<file path="config.mk">
export PLATFORM = ihp-sg13g2
export DESIGN_NAME = mealy_table_fsm
export DESIGN_NICKNAME = d
export VERILOG_FILES = /design/src/rtl/mealy_table_pkg.sv /design/src/rtl/mealy_table_mem.sv /design/src/rtl/mealy_table_fsm.sv
export SDC_FILE = /design/constraint.sdc
export NUM_CORES = 1
export LEC_CHECK = 0
export BUFFER_PORTS_ARGS = -buffer_cell sg13g2_buf_2
export CAP_MARGIN = 20
export CORE_MARGIN = 20
export CORE_UTILIZATION = 45
export CTS_BUF_LIST = sg13g2_buf_16
export CTS_CLUSTER_DIAMETER = 200
export CTS_CLUSTER_SIZE = 4
export DETAILED_ROUTE_END_ITERATION = 8
export SLEW_MARGIN = 30
export SYNTH_ARGS = -nofsm -noshare
export SYNTH_HDL_FRONTEND = slang
export SYNTH_SLANG_ARGS = --single-unit
</file>
<file path="constraint.sdc">
create_clock -name clk -period 3.4 [get_ports clk]
set_input_delay 0.17 -clock clk [delete_from_list [all_inputs] [get_ports clk]]
set_output_delay 0.17 -clock clk [all_outputs]
set_load 0.005 [all_outputs]
</file>
<file path="src/rtl/mealy_table_pkg.sv">
// Shared types, default widths and the state-width helper for the table-driven Mealy FSM.
package mealy_table_pkg;

    function automatic int unsigned calc_sw(input int unsigned n);
        return (n < 2) ? 1 : $clog2(n);
    endfunction

    localparam int unsigned DEF_NUM_STATES = 6;
    localparam int unsigned DEF_IN_W       = 1;
    localparam int unsigned DEF_OUT_W      = 1;
    localparam int unsigned DEF_SW         = calc_sw(DEF_NUM_STATES);

    typedef struct packed {
        logic [DEF_SW-1:0]    next;
        logic [DEF_OUT_W-1:0] out;
    } entry_t;

    localparam entry_t DEFAULT_ENTRY = '0;

endpackage

</file>
<file path="src/rtl/mealy_table_mem.sv">
// Transition/output table: flop array with range-checked synchronous write, synchronous
// active-low clear and an asynchronous read port indexed by {state, x}.
module mealy_table_mem
    import mealy_table_pkg::*;
#(
    parameter int unsigned NUM_STATES  = DEF_NUM_STATES,
    parameter int unsigned IN_W        = DEF_IN_W,
    parameter int unsigned OUT_W       = DEF_OUT_W,
    parameter int unsigned RESET_STATE = 0,
    localparam int unsigned SW         = calc_sw(NUM_STATES)
) (
    input  logic                  clk_i,
    input  logic                  rst_ni,
    input  logic                  wr_en_i,
    input  logic [SW-1:0]         wr_state_i,
    input  logic [IN_W-1:0]       wr_in_i,
    input  logic [SW-1:0]         wr_next_i,
    input  logic [OUT_W-1:0]      wr_out_i,
    output logic                  wr_err_o,
    input  logic [SW-1:0]         rd_state_i,
    input  logic [IN_W-1:0]       rd_in_i,
    output logic [SW+OUT_W-1:0]   rd_data_o
);

    localparam int unsigned EW    = SW + OUT_W;
    localparam int unsigned AW    = SW + IN_W;
    localparam int unsigned DEPTH = NUM_STATES * (2 ** IN_W);
    localparam logic [SW:0]   NS  = (SW + 1)'(NUM_STATES);
    localparam logic [EW-1:0] DEF = {SW'(RESET_STATE), OUT_W'(0)};

    logic [EW-1:0] mem_q [DEPTH];
    logic [EW-1:0] mem_d [DEPTH];
    logic          wr_ok;
    logic [AW-1:0] wr_addr;
    logic [AW-1:0] rd_addr;

    assign wr_ok    = wr_en_i && ({1'b0, wr_state_i} < NS);
    assign wr_err_o = wr_en_i && !wr_ok;
    assign wr_addr  = {wr_state_i, wr_in_i};
    assign rd_addr  = {rd_state_i, rd_in_i};

    always_comb begin
        mem_d = mem_q;
        if (wr_ok) begin
            mem_d[wr_addr] = {wr_next_i, wr_out_i};
        end
    end

    always_ff @(posedge clk_i) begin
        if (!rst_ni) begin
            mem_q <= '{default: DEF};
        end else begin
            mem_q <= mem_d;
        end
    end

    // Rows past NUM_STATES do not exist; never index outside the array.
    assign rd_data_o = ({1'b0, rd_state_i} < NS) ? mem_q[rd_addr] : DEF;

endmodule

</file>
<file path="src/rtl/mealy_table_fsm.sv">
// Table-driven Mealy FSM: state register, step/error logic and output stage.
// Define MEALY_REG_OUT_EN to register outp/outp_valid one cycle after the step edge.
module mealy_table_fsm
    import mealy_table_pkg::*;
#(
    parameter int unsigned NUM_STATES  = DEF_NUM_STATES,
    parameter int unsigned IN_W        = DEF_IN_W,
    parameter int unsigned OUT_W       = DEF_OUT_W,
    parameter int unsigned RESET_STATE = 0,
    localparam int unsigned SW         = calc_sw(NUM_STATES)
) (
    input  logic             clk,
    input  logic             reset,
    input  logic             cfg_we,
    input  logic [SW-1:0]    cfg_state,
    input  logic [IN_W-1:0]  cfg_in,
    input  logic [SW-1:0]    cfg_next,
    input  logic [OUT_W-1:0] cfg_out,
    input  logic             run_en,
    input  logic [IN_W-1:0]  x,
    input  logic             x_valid,
    output logic [OUT_W-1:0] outp,
    output logic             outp_valid,
    output logic [SW-1:0]    state_o,
    output logic             err
);

    typedef struct packed {
        logic [SW-1:0]    next;
        logic [OUT_W-1:0] out;
    } row_t;

    localparam logic [SW:0]   NS     = (SW + 1)'(NUM_STATES);
    localparam logic [SW-1:0] RST_ST = SW'(RESET_STATE);

    row_t             ent;
    logic             step;
    logic             next_ok;
    logic             wr_err;
    logic [SW-1:0]    state_q, state_d;
    logic             err_q, err_d;
    logic [OUT_W-1:0] outp_c;
    logic             outp_valid_c;

    mealy_table_mem #(
        .NUM_STATES  (NUM_STATES),
        .IN_W        (IN_W),
        .OUT_W       (OUT_W),
        .RESET_STATE (RESET_STATE)
    ) u_mem (
        .clk_i      (clk),
        .rst_ni     (reset),
        .wr_en_i    (cfg_we),
        .wr_state_i (cfg_state),
        .wr_in_i    (cfg_in),
        .wr_next_i  (cfg_next),
        .wr_out_i   (cfg_out),
        .wr_err_o   (wr_err),
        .rd_state_i (state_q),
        .rd_in_i    (x),
        .rd_data_o  (ent)
    );

    assign step    = run_en & x_valid;
    assign next_ok = {1'b0, ent.next} < NS;

    always_comb begin
        state_d = state_q;
        err_d   = err_q | wr_err;
        if (step) begin
            if (next_ok) begin
                state_d = ent.next;
            end else begin
                state_d = RST_ST;
                err_d   = 1'b1;
            end
        end
    end

    always_ff @(posedge clk) begin
        if (!reset) begin
            state_q <= RST_ST;
            err_q   <= 1'b0;
        end else begin
            state_q <= state_d;
            err_q   <= err_d;
        end
    end

    // Output shows the table value even on an illegal transition.
    assign outp_c       = step ? ent.out : '0;
    assign outp_valid_c = step;

`ifdef MEALY_REG_OUT_EN
    logic [OUT_W-1:0] outp_q, outp_d;
    logic             outp_valid_q, outp_valid_d;

    always_comb begin
        outp_d       = outp_c;
        outp_valid_d = outp_valid_c;
    end

    always_ff @(posedge clk) begin
        if (!reset) begin
            outp_q       <= '0;
            outp_valid_q <= 1'b0;
        end else begin
            outp_q       <= outp_d;
            outp_valid_q <= outp_valid_d;
        end
    end

    assign outp       = outp_q;
    assign outp_valid = outp_valid_q;
`else
    assign outp       = outp_c;
    assign outp_valid = outp_valid_c;
`endif

    assign state_o = state_q;
    assign err     = err_q;

endmodule

</file>
### Word level (Yosys, flattened, before mapping)

Index checks and enable logic that the tools add are counted.

* magnitude comparators: 6
* multiplexer cells: 11
* bitwise gates (word level): 4
* reductions and logical operators: 4

Operators with widths (number)
* $bwmux W48: 1
* $bmux W4 S4: 1
* $demux W4 S4: 1
* $mux W4: 4
* $ge A5 B5 Y1 const B: 2
* $not A4 Y5: 2
* $lt A3 B3 Y1 const B: 3
* $lt A5 B1 Y1 const B: 1
* $logic_and A1 B1 Y1: 3
* $mux W1: 3
* $mux W3: 1
* $and A1 B1 Y1: 1
* $logic_not A1 Y1: 1
* $or A1 B1 Y1: 1

* register bits after elaboration: 52
* input bits: 14
* output and inout port bits: 6
* word-level logic and storage cells: 39

### Logic depth before layout (Yosys ltp)

Gate-level depths: netlist of run 1.

* depth after elaboration: 8
* mapped depth: 7
* depth with buffers taken out: 6

### Modules after synthesis

A second synthesis of run 1 with hierarchy kept.

* cells, all modules: 237
* area, all modules: 5138.4 µm²

By module, submodules not included
* mealy_table_mem: instances 1, cells an instance 215, area each 4764.6 µm², sequential area each 2351.5 µm²
* mealy_table_fsm: instances 1, cells an instance 22, area each 373.8 µm², sequential area each 196.0 µm²

### Least setup slack after synthesis of run 1

No wires, ideal clock.

* path kind: reg-to-reg
* from: register state_q[1], in the netlist state_o[1]
* to: register state_q[1], in the netlist state_o[1]
* setup time: 0.117 ns
* arrival: 0.977 ns
* required time: 3.283 ns
* setup slack: 2.307 ns
* cell stages (with the launch flop): 7
* path buffers: 1
* period minus slack after synthesis: 1.093 ns
* cells stage by stage: dfrbpq_1 -> buf_4 -> mux4_1 -> nor2b_1 -> or4_1 -> a221oi_1 -> a21o_1

* cells in the longest elaborated chain, start to end: 7
* elaborated cells between the ends (all ways): 8
* those cells by class: order compare (2); mux (5); bitwise (1)

RTL lines
* from (decl): RTL line mealy_table_fsm.sv:40 `logic [SW-1:0] state_q, state_d;`
* from (signal assigned): RTL line mealy_table_fsm.sv:85 `state_q <= state_d;`
* $not A4 Y5 (implied by the code): RTL line mealy_table_mem.sv:58 `assign rd_data_o = ({1'b0, rd_state_i} < NS) ? mem_q[rd_addr] : DEF;`
* $bmux W4 S4: RTL line mealy_table_mem.sv:58
* $mux W4 (implied by the code) (2 in a row): RTL line mealy_table_mem.sv:58
* $mux W4 (*): RTL line mealy_table_mem.sv:58
* $lt A3 B3 Y1: RTL line mealy_table_fsm.sv:65 `assign next_ok = {1'b0, ent.next} < NS;`
* $mux W3 (*): RTL line mealy_table_fsm.sv:71 `if (next_ok) begin`

Mark *: on every way between the ends. The rest lies on a longest branch, timed or not. The select of a mux whose other input is x is not followed.
A chain may end at the register's enable or synchronous reset.

### Final worst setup path of run 1

* from: input port x
* to: output port outp

* cells in the longest elaborated chain, start to end: 6

RTL lines
* from (decl): RTL line mealy_table_fsm.sv:20 `input logic [IN_W-1:0] x,`
* $not A4 Y5 (implied by the code): RTL line mealy_table_mem.sv:58
* $bmux W4 S4: RTL line mealy_table_mem.sv:58
* $mux W4 (implied by the code) (2 in a row): RTL line mealy_table_mem.sv:58
* $mux W4: RTL line mealy_table_mem.sv:58
* $mux W1: RTL line mealy_table_fsm.sv:91 `assign outp_c = step ? ent.out : '0;`
* to (decl): RTL line mealy_table_fsm.sv:22 `output logic [OUT_W-1:0] outp,`

Every way passes these cells. The select of a mux whose other input is x is not followed.

==> results of run 1 <==
## state kept, by name, indices dropped and copies added (netlist names)
signal       cells
err              1
state_o          3
u_mem.mem_q     48
## logic make-up (layout without fill, tap and decap cells)
| kind of cell | after synthesis | count (layout) | share of synthesized area |
|---|---|---|---|
| buf+inv | 17 | 50 | 0.0314 |
| simple gates | 91 | 91 | 0.166 |
| other cells | 1 | 52 | 0.00145 |
| mux | 64 | 64 | 0.271 |
| flops | 52 | 52 | 0.507 |
| compound gates | 10 | 10 | 0.0231 |
## final cells by class
| cell class | instances | area [um2] | area share |
|---|---|---|---|
| inverter | 3 | 16.3 | 0.00274 |
| tie | 52 | 377 | 0.0633 |
| clock inverter | 4 | 21.8 | 0.00365 |
| multi-input combinational | 165 | 2310 | 0.387 |
| clock buffer | 9 | 408 | 0.0685 |
| timing repair buffer | 34 | 281 | 0.0472 |
| sequential | 52 | 2550 | 0.427 |
## Yosys cell counts (3+ instances only)
master | number | area (um2)
mux2_1 | 54 | 980
dfrbpq_1 | 52 | 2550
and2_1 | 50 | 454
nor2_1 | 13 | 94.3
buf_1 | 11 | 79.8
mux4_1 | 10 | 381
nand2_1 | 5 | 36.3
nand2b_1 | 5 | 45.4
nor2b_1 | 4 | 36.3
a21o_1 | 3 | 38.1
inv_1 | 3 | 16.3
nor3_1 | 3 | 27.2
## worst max-delay path, stage by stage
cell	delay [ps]
buf_2	150
buf_1	300
mux4_1	300
mux2_1	120
a22oi_1	80
nor2_1	60
buf_2	80
## path summary, 6_finish.rpt
path	slack (ps)	to	start	cells after the start
worst max register to register	2020	state_o[2]$_SDFFE_PN0P_	state_o[1]$_SDFFE_PN0P_	6
worst min register to register	390	u_mem.mem_q[41]$_SDFFE_PN0P_	u_mem.mem_q[41]$_SDFFE_PN0P_	2
worst max-delay path	1970	outp	x	7
worst min-delay path	200	u_mem.mem_q[9]$_SDFFE_PN0P_	reset	2
## power groups by stage
stage	Clock [W]	Combinational (W)	Sequential [W]
after floorplan	0	0.0000541	0.000849
after global placement	0	0.0000708	0.000850
after detailed placement	0	0.0000713	0.000850
after CTS	0.000578	0.0000716	0.000844
after global routing	0.000598	0.0000788	0.000844
final	0.000570	0.0000718	0.000844
## routing by layer
| layer | part of all wire | global-route usage | wire length, um | vias up |
|---|---|---|---|---|
| Metal5 | 0 | 0 | 0 | - |
| Metal4 | 0.014 | 0 | 111 | 0 |
| Metal3 | 0.44 | 0.0867 | 3540 | 17 |
| Metal2 | 0.54 | 0.134 | 4340 | 776 |
| Metal1 | - | - | - | 985 |
## metrics by stage
stage                     power, W  std cells
after CTS                  0.00149        319
after floorplan           0.000903        286
after global routing       0.00152        319
final                      0.00149        319
after global placement    0.000921        306
after detailed placement  0.000922        306
==> metrics.yaml, run 1 <==
status: "complete, no violations"
coreArea_um2: 10700
finalCritPeriodShare: 0.421
globalRouteOverflowTotal: 0
cts_setup_buffers: 0
num-fill-cells: 566
grt_pass1_vias: 1936
crit_path_start_kind: "primary input"
die_area_um2: 21200
yosys_warnings: 1
p_sw_frac: 0.149
p_comb_frac: 0.048
drv_fanout: 0
viasPerCell: 5.57
final_util: 0.556
switching_power_w: 0.000221
cts.repair.resized: 0
setup_viol: 0
ys.flop_type: "dfrbpq_1"
wl_um: 7990
seq_area_frac_synth: 0.507
syn_to_final_growth_pct: 18.7
max_freq_mhz: 699
fin_tns_setup_ps: 0
nNetsFinal: 331
avgSynthCellArea_um2: 21.4
end_kind: "output pin"
cts_buffers: 9
worst_slack_ps: 1970
drc: 0
intPower_w: 0.00126
drive_gt1_frac: 0.0940
insertion_delay_ps: 160
vias: 1778
pre_cts_slack_ps: 1970
ys_types: 25
tightest_slew_ps: 412
grt_max_degree: 9
antenna_found_initial: 0
htreeDepth: 3
crit_fanout: 8
final_hold_viol_count: 0
drt-pass1-iter-count: 4
crit_type: "primary input to output pin"
drt_iter0_drc: 68
std_cell_rows: 27
diodes: 0
routabilityCongestion: 0.480
ys_seq_elements: 52
cts_max_path_buffers: 2
start_util: 0.468
cts_num_sinks: 52
drv_cap: 0
seq_power_share: 0.568
path_clk_slew_ps: 20
finalCriticalPeriod_ps: 1430
cts_tree: "done"
final_cell_mix: "mux2_1, dfrbpq_1, tiehi"
io_buffers: 19
io_pins: 20
slew-limit-headroom: 0.836
wire_per_inst_um: 25.0
ant_nets: 0
syn_inst: 235
drv_slew: 0
pwr_density_cell_nw_per_um2: 249
skew_ps: 2.45
dp_hpwl_um: 6220
hold-worst-slack_ps: 203
root_buffer: "buf_16"
finalInstanceArea_um2: 5960
place_area_um2: 5530
gr-usage-all-layers: 0.0538
vdd_drop_max_mv: 1.45
syn_area_um2: 5020
nWellTaps: 0
leakage_nw: 332
pwr-share-clk: 0.384
required_ps: 3230
die_w_um: 146
layout_commonest_cell: "mux2_1"
crit_arrival_ps: 1260
die_h_um: 146
rsz0062_at_grt: "no"
hold_buffers: 0
grt_pass1_wl_um: 12800
hold_path_class: "primary input to register"
(Power assumes the default switching activity.)
==> run 2, diff against run 1 <==
- ABC_AREA: unset -> 1
- clock period: 3.4 -> 1.4 ns (I/O delays scaled with it)
==> run 2 against run 1 <==
  * Clock skew grew 0.67 ps
  * Utilization down 0.10 points
  * Clock power rose by 140%
  * Wire length rose by 18%
  * Largest power group unchanged
  * Design area grew 0.73%
  * Total power grew 150%
  * Area after synthesis rose by 1.7%
  * Combinational power rose to 2.8 times the previous value
  * Die area increased by 1.3%
  * First-iteration DRC count up 88%
  * Cell count increased by 35%
  * Sequential share of layout area fell by 0.31 points
==> metrics.yaml, run 2 <==
largest_reg_flops: 48  # unchanged
insertion_delay_ps: 160  # about the same
wire_per_inst_um: 21.8  # -13%
r2r-start: "state_o[1]$_SDFFE_PN0P_"
highest_layer: "Metal5"
path_clk_slew_ps: 20  # about the same
ys_types: 22  # -12%
die_w_um: 147  # +0.62%
hold_path_class: "primary input to register"
hold_buffers: 0  # unchanged
r2r-end: "state_o[2]$_SDFFE_PN0P_"
finalCritPeriodShare: 0.883
required_ps: 1330  # -1900 ps
htreeDepth: 3  # unchanged
dp_hpwl_um: 7480  # +20%
r2r_slack_ps: 190  # -1830 ps
cts.repair.resized: 0  # unchanged
max_freq_mhz: 809
drc: 0  # unchanged
slew-limit-headroom: 0.894  # +0.0586
start_util: 0.472  # +0.00381
antenna_found_initial: 0  # unchanged
cts_tree: "done"
status: "complete, no violations"
multi_input_area_um2: 1970  # -15%
fin_tns_setup_ps: 0  # unchanged
drt_iter0_drc: 128  # +88%
synth_most_common_cell: "a21oi_1"
critical-path-max-stage-delay_ps: 280  # -20 ps
drive_gt1_frac: 0.130  # +0.0356
cts_buffers: 9  # unchanged
drt-pass1-iter-count: 4  # unchanged
syn_area_um2: 5110  # +1.7%
grt_pass1_wl_um: 15100  # +18%
cts_setup_buffers: 0  # unchanged
drv_cap: 0  # unchanged
coreArea_um2: 10800  # +0.91%
viasPerCell: 5.54  # -0.53%
globalRouteOverflowTotal: 0  # unchanged
top_register: "u_mem.mem_q"
leakage_nw: 322  # -3.2%
synth_area_leaders: "dfrbpq_1, a21oi_1, o21ai_1"
ant_nets: 0  # unchanged
synth_top_area_share: 0.499  # -0.00865
vdd_drop_max_mv: 7.15  # +390%
crit_path_start_kind: "register"
diodes: 0  # unchanged
grt_max_degree: 9  # unchanged
final_cell_mix: "a21oi_1, o21ai_1, inv_1"
final_hold_viol_count: 0  # unchanged
yosys-top-cells-count: "a21oi_1, o21ai_1, inv_1, dfrbpq_1, nand2_1"
seq_area_frac_synth: 0.499  # -0.00865
worstHoldEndpoint: "u_mem.mem_q[23]$_SDFFE_PN0P_"
cts_max_path_buffers: 2  # unchanged
syn_to_final_growth_pct: 17.5
end_kind: "output pin"
layout_commonest_cell: "a21oi_1"
grt_pass1_vias: 2396  # +24%
syn_inst: 343  # +46%
crit_type: "register to output pin"
std_cell_rows: 27  # unchanged
yosys_warnings: 1  # unchanged
nWellTaps: 0  # unchanged
pwr_density_cell_nw_per_um2: 608  # +140%
wl_um: 9440  # +18%
die_h_um: 147  # +0.62%
gr-usage-all-layers: 0.0630  # +0.00914
rsz0062_at_grt: "no"
synth.largest_area_cell: "dfrbpq_1"
num-fill-cells: 642  # +13%
worst_slack_ps: 163  # -1810 ps
hold_depth: 3  # +1
setup_viol: 0  # unchanged
ys.flop_type: "dfrbpq_1"
worstHoldStart: "reset"
route.metal3.wl_um: 3780  # +7.0%
ys_seq_elements: 52  # unchanged
vias: 2395  # +35%
crit_slowest_cell: "dfrbpq_1"
io_buffers: 19  # unchanged
finalCriticalPeriod_ps: 1240
crit_fanout: 8  # unchanged
crit_chain: "inv_4 > buf_1 > a21oi_1 > o21ai_1 > nand3_1 > nand3_1 > a21oi_1 > buf_2"
avgSynthCellArea_um2: 14.9  # -30%
die_area_um2: 21500  # +1.3%
pre_cts_slack_ps: 202  # -1770 ps
wl_metal4_um: 255  # +130%
crit_arrival_ps: 1170  # -90 ps
drv_fanout: 0  # unchanged
reg2regPathDepth: 8  # +2
ff_latch_area_um2: 2550  # unchanged
routabilityCongestion: 0.480  # unchanged
skew_ps: 3.13  # +0.674 ps
drv_slew: 0  # unchanged
drt-metal2-wl_um: 5360  # +23%
tightest_slew_ps: 265  # -147 ps
io_pins: 20  # unchanged
root_buffer: "buf_16"
nNetsFinal: 444  # +34%
cts_num_sinks: 52  # unchanged
run 2: worst max-delay path by stage:
stage,from,end,slack [ps],cells past startpoint
after floorplan,state_o[1]$_SDFFE_PN0P_,err$_SDFF_PN0_,470,9
after global placement,state_o[1]$_SDFFE_PN0P_,state_o[2]$_SDFFE_PN0P_,260,8
after detailed placement,state_o[1]$_SDFFE_PN0P_,state_o[2]$_SDFFE_PN0P_,200,8
after CTS,state_o[1]$_SDFFE_PN0P_,outp,140,8
after global routing,state_o[1]$_SDFFE_PN0P_,outp,10,8
final,state_o[1]$_SDFFE_PN0P_,outp,160,8
run 2: critical path, delay by kind of cell, from the launching register on:
kind / cells / cell delay, ps
AOI/OAI and AO/OA: 3 / 270
buffers and inverters: 3 / 330
DFF: 1 / 280
and+or+nand+nor: 2 / 140
run 2: logic make-up after synthesis:
| logic type | count (synthesis) | synth area share |
|---|---|---|
| buffers and inverters | 75 | 0.114 |
| other | 1 | 0.00142 |
| flip-flops | 52 | 0.499 |
| AO/OA/AOI/OAI | 131 | 0.235 |
| AND/OR/NAND/NOR | 84 | 0.151 |
run 2: metrics by stage:
| stage | hold WS [ps] | power (W) | cells | instance area, um2 | util |
|---|---|---|---|---|---|
| after floorplan | 211 | 0.00222 | 394 | 5480 | - |
| after global routing | 118 | 0.00376 | 432 | 6010 | 0.555 |
| after global placement | 277 | 0.00228 | 419 | 5580 | 0.515 |
| final | 115 | 0.00365 | 432 | 6010 | 0.555 |
| after CTS | 97.1 | 0.00367 | 432 | 6010 | 0.555 |
| after detailed placement | 280 | 0.00228 | 419 | 5580 | 0.515 |
run 2: final cells by class:
cell class,instances,share of cell area
Clock buffer,9,0.0680
Clock inverter,4,0.00363
Inverter,59,0.0574
Multi-Input combinational cell,215,0.329
Sequential cell,52,0.424
Tie cell,52,0.0628
Timing Repair Buffer,41,0.0553
run 2: routing by layer:
layer   global-route usage  up-vias
Metal2               0.171     1049
Metal5                   0        -
Metal4                   0        2
Metal3              0.0912       49
Metal1                   -     1295
run 2: power by group:
group,switching (W),internal [W]
registers,0.00000958,0.00206
clock network,0.000439,0.000943
logic,0.000140,0.0000609
total,0.000588,0.00306
==> run 3, diff against run 2 <==
- PLACE_DENSITY: unset -> 0.66
- clock period: 1.4 -> 1 ns (I/O delays scaled with it)
==> run 3 against run 2 <==
  * Critical path type is now register to register
  * Largest cell class unchanged
  * Global-route usage up 0.16 points
  * Sequential power up 40%
  * Setup slack worse by 250 ps
  * Sequential cell count unchanged
  * Largest power group unchanged
  * The flow now finishes with violations (negative setup slack)
  * Wire length up 3.9%
  * Via count up 4.6%
  * Critical endpoint is now state_o[1]$_SDFFE_PN0P_
==> metrics.yaml, run 3 (synthesis gave the netlist of run 2 again) <==
routabilityCongestion: 0.480  # unchanged
hold_buffers: 0  # unchanged
syn_to_final_growth_pct: 25.6
wire_per_inst_um: 21.4  # -1.8%
final_cell_mix: "o21ai_1, inv_1, a21oi_1"
vdd_drop_max_mv: 10.7  # +50%
worstHoldEndpoint: "state_o[2]$_SDFFE_PN0P_"
finalCritPeriodShare: 1.09
gr-usage-all-layers: 0.0646  # +0.00158
place_area_um2: 5730  # +2.7%
diodes: 0  # unchanged
nWellTaps: 0  # unchanged
pwr_density_cell_nw_per_um2: 801  # +32%
hold_path_class: "primary input to register"
rsz0062_at_grt: "yes"
r2r-end: "state_o[1]$_SDFFE_PN0P_"
antenna_found_initial: 0  # unchanged
reg2regPathDepth: 11  # +3
grt_pass1_wl_um: 15400  # +1.9%
ant_nets: 0  # unchanged
crit_fanout: 7  # -1
insertion_delay_ps: 160  # about the same
vias: 2504  # +4.6%
tightest_slew_ps: 233  # -32.0 ps
status: "complete, but fails checks"
layout_commonest_cell: "o21ai_1"
end_kind: "register"
slew-limit-headroom: 0.907  # +0.0128
grt_pass1_vias: 2467  # +3.0%
io_pins: 20  # unchanged
worstHoldStart: "reset"
viasPerCell: 5.48  # -1.2%
cts_buffers: 9  # unchanged
crit_arrival_ps: 1120  # -50 ps
crit_path_start_kind: "register"
nNetsFinal: 469  # +5.6%
finalCriticalPeriod_ps: 1090
std_cell_rows: 27  # unchanged
leakage_nw: 308  # -4.2%
cts_num_sinks: 52  # unchanged
path_clk_slew_ps: 20  # about the same
multi_input_area_um2: 2030  # +2.8%
start_util: 0.472  # unchanged
wl_um: 9800  # +3.9%
cts_tree: "done"
drv_slew: 0  # unchanged
finalInstanceArea_um2: 6420  # +6.9%
drt_iter0_drc: 163  # +27%
dp_hpwl_um: 7510  # +0.38%
violations: "negative setup slack"
final_hold_viol_count: 0  # unchanged
die_w_um: 147  # unchanged
max_freq_mhz: 921
top_register: "u_mem.mem_q"
grt_max_degree: 9  # unchanged
skew_ps: 1.32  # -1.81 ps
drt-pass1-iter-count: 4  # unchanged
root_buffer: "buf_16"
largest_reg_flops: 48  # unchanged
io_buffers: 19  # unchanged
globalRouteOverflowTotal: 0  # unchanged
worst_slack_ps: -85.7  # -249 ps
drv_fanout: 0  # unchanged
final_util: 0.593  # +0.0380
drive_gt1_frac: 0.197  # +0.0673
ff_latch_area_um2: 2550  # about the same
totalPowerFinal_w: 0.00514  # +41%
die_area_um2: 21500  # unchanged
htreeDepth: 3  # unchanged
required_ps: 1040  # -290 ps
r2r-start: "state_o[1]$_SDFFE_PN0P_"
drc: 0  # unchanged
die_h_um: 147  # unchanged
cts_max_path_buffers: 2  # unchanged
setup_viol: 5  # +5
num-fill-cells: 617  # -3.9%
hold_depth: 3  # unchanged
r2r_slack_ps: -90  # -280 ps
coreArea_um2: 10800  # unchanged
drv_cap: 0  # unchanged
crit_type: "register to register"
run 3: changes by cell type in the layout (fill, tap and decap cells not counted), moves of 4 or more:
cell     change
a21oi_1      -6
a21oi_2      +6
buf_1        +4
buf_2       +11
buf_8        +9
nand2_1      -5
nand2_2      +5
run 3: what timing repair did:
| action | in CTS | in global routing |
|---|---|---|
| endpoints found under the setup margin | 5 | 5 |
| resized for setup | 17 | 11 |
| gates cloned | 0 | 0 |
| setup buffers | 9 | 4 |
| pin swaps | 12 | 16 |
run 3: area by class of cell:
cell class,instances,area share
clock buffer,9,0.0636
clock inverter,4,0.00339
inverter,59,0.0537
multi-input combinational,215,0.316
sequential,52,0.397
timing repair buffer,66,0.107
tie,52,0.0588
run 3: how the worst max path moves through the flow:
| stage | from | end | slack, ps | cells past startpoint |
|---|---|---|---|---|
| 2_1_floorplan | state_o[1]$_SDFFE_PN0P_ | err$_SDFF_PN0_ | 70 | 9 |
| 3_3_place_gp | state_o[1]$_SDFFE_PN0P_ | err$_SDFF_PN0_ | -70 | 9 |
| 3_5_place_dp | state_o[1]$_SDFFE_PN0P_ | state_o[0]$_SDFFE_PN0P_ | -80 | 9 |
| 4_1_cts | state_o[1]$_SDFFE_PN0P_ | outp | -80 | 8 |
| 5_1_grt | state_o[1]$_SDFFE_PN0P_ | state_o[1]$_SDFFE_PN0P_ | -160 | 12 |
| 6_report | state_o[1]$_SDFFE_PN0P_ | state_o[1]$_SDFFE_PN0P_ | -90 | 11 |
run 3: through the flow:
| step | hold WS (ps) | setup TNS (ps) | setup slack [ps] | std cells |
|---|---|---|---|---|
| 2_1_floorplan | 191 | 0 | 73.0 | 394 |
| 3_3_place_gp | 277 | -142 | -69.9 | 432 |
| 4_1_cts | 105 | -333 | -81.9 | 453 |
| 5_1_grt | 117 | -740 | -157 | 457 |
| 3_5_place_dp | 282 | -222 | -82.9 | 432 |
| 6_report | 123 | -338 | -85.7 | 457 |
run 3: where the power goes:
group	total, W	internal, W	switching, W
Sequential	0.00289	0.00288	0.0000129
Clock	0.00192	0.00132	0.000599
Combinational	0.000331	0.000120	0.000210
Total	0.00514	0.00432	0.000822
run 3: metal layers:
layer / routed length [um] / vias up / track usage / share of wire
Metal3: 3940 / 53 / 0.0937 / 0.40
Metal2: 5480 / 1108 / 0.175 / 0.56
Metal1: - / 1343 / - / -
Metal4: 382 / 0 / 0 / 0.039
Metal5: 0 / - / 0 / 0
run 3: worst max-delay path: stages (launching register included):
cell      delay, ps
dfrbpq_2        220
buf_8           100
buf_8            70
nand2_1          70
nand2_2          40
nand3_1          80
nand3_1          70
nand2b_2         70
buf_1            80
nor2_2           50
nand2_2          50
a21oi_2          50
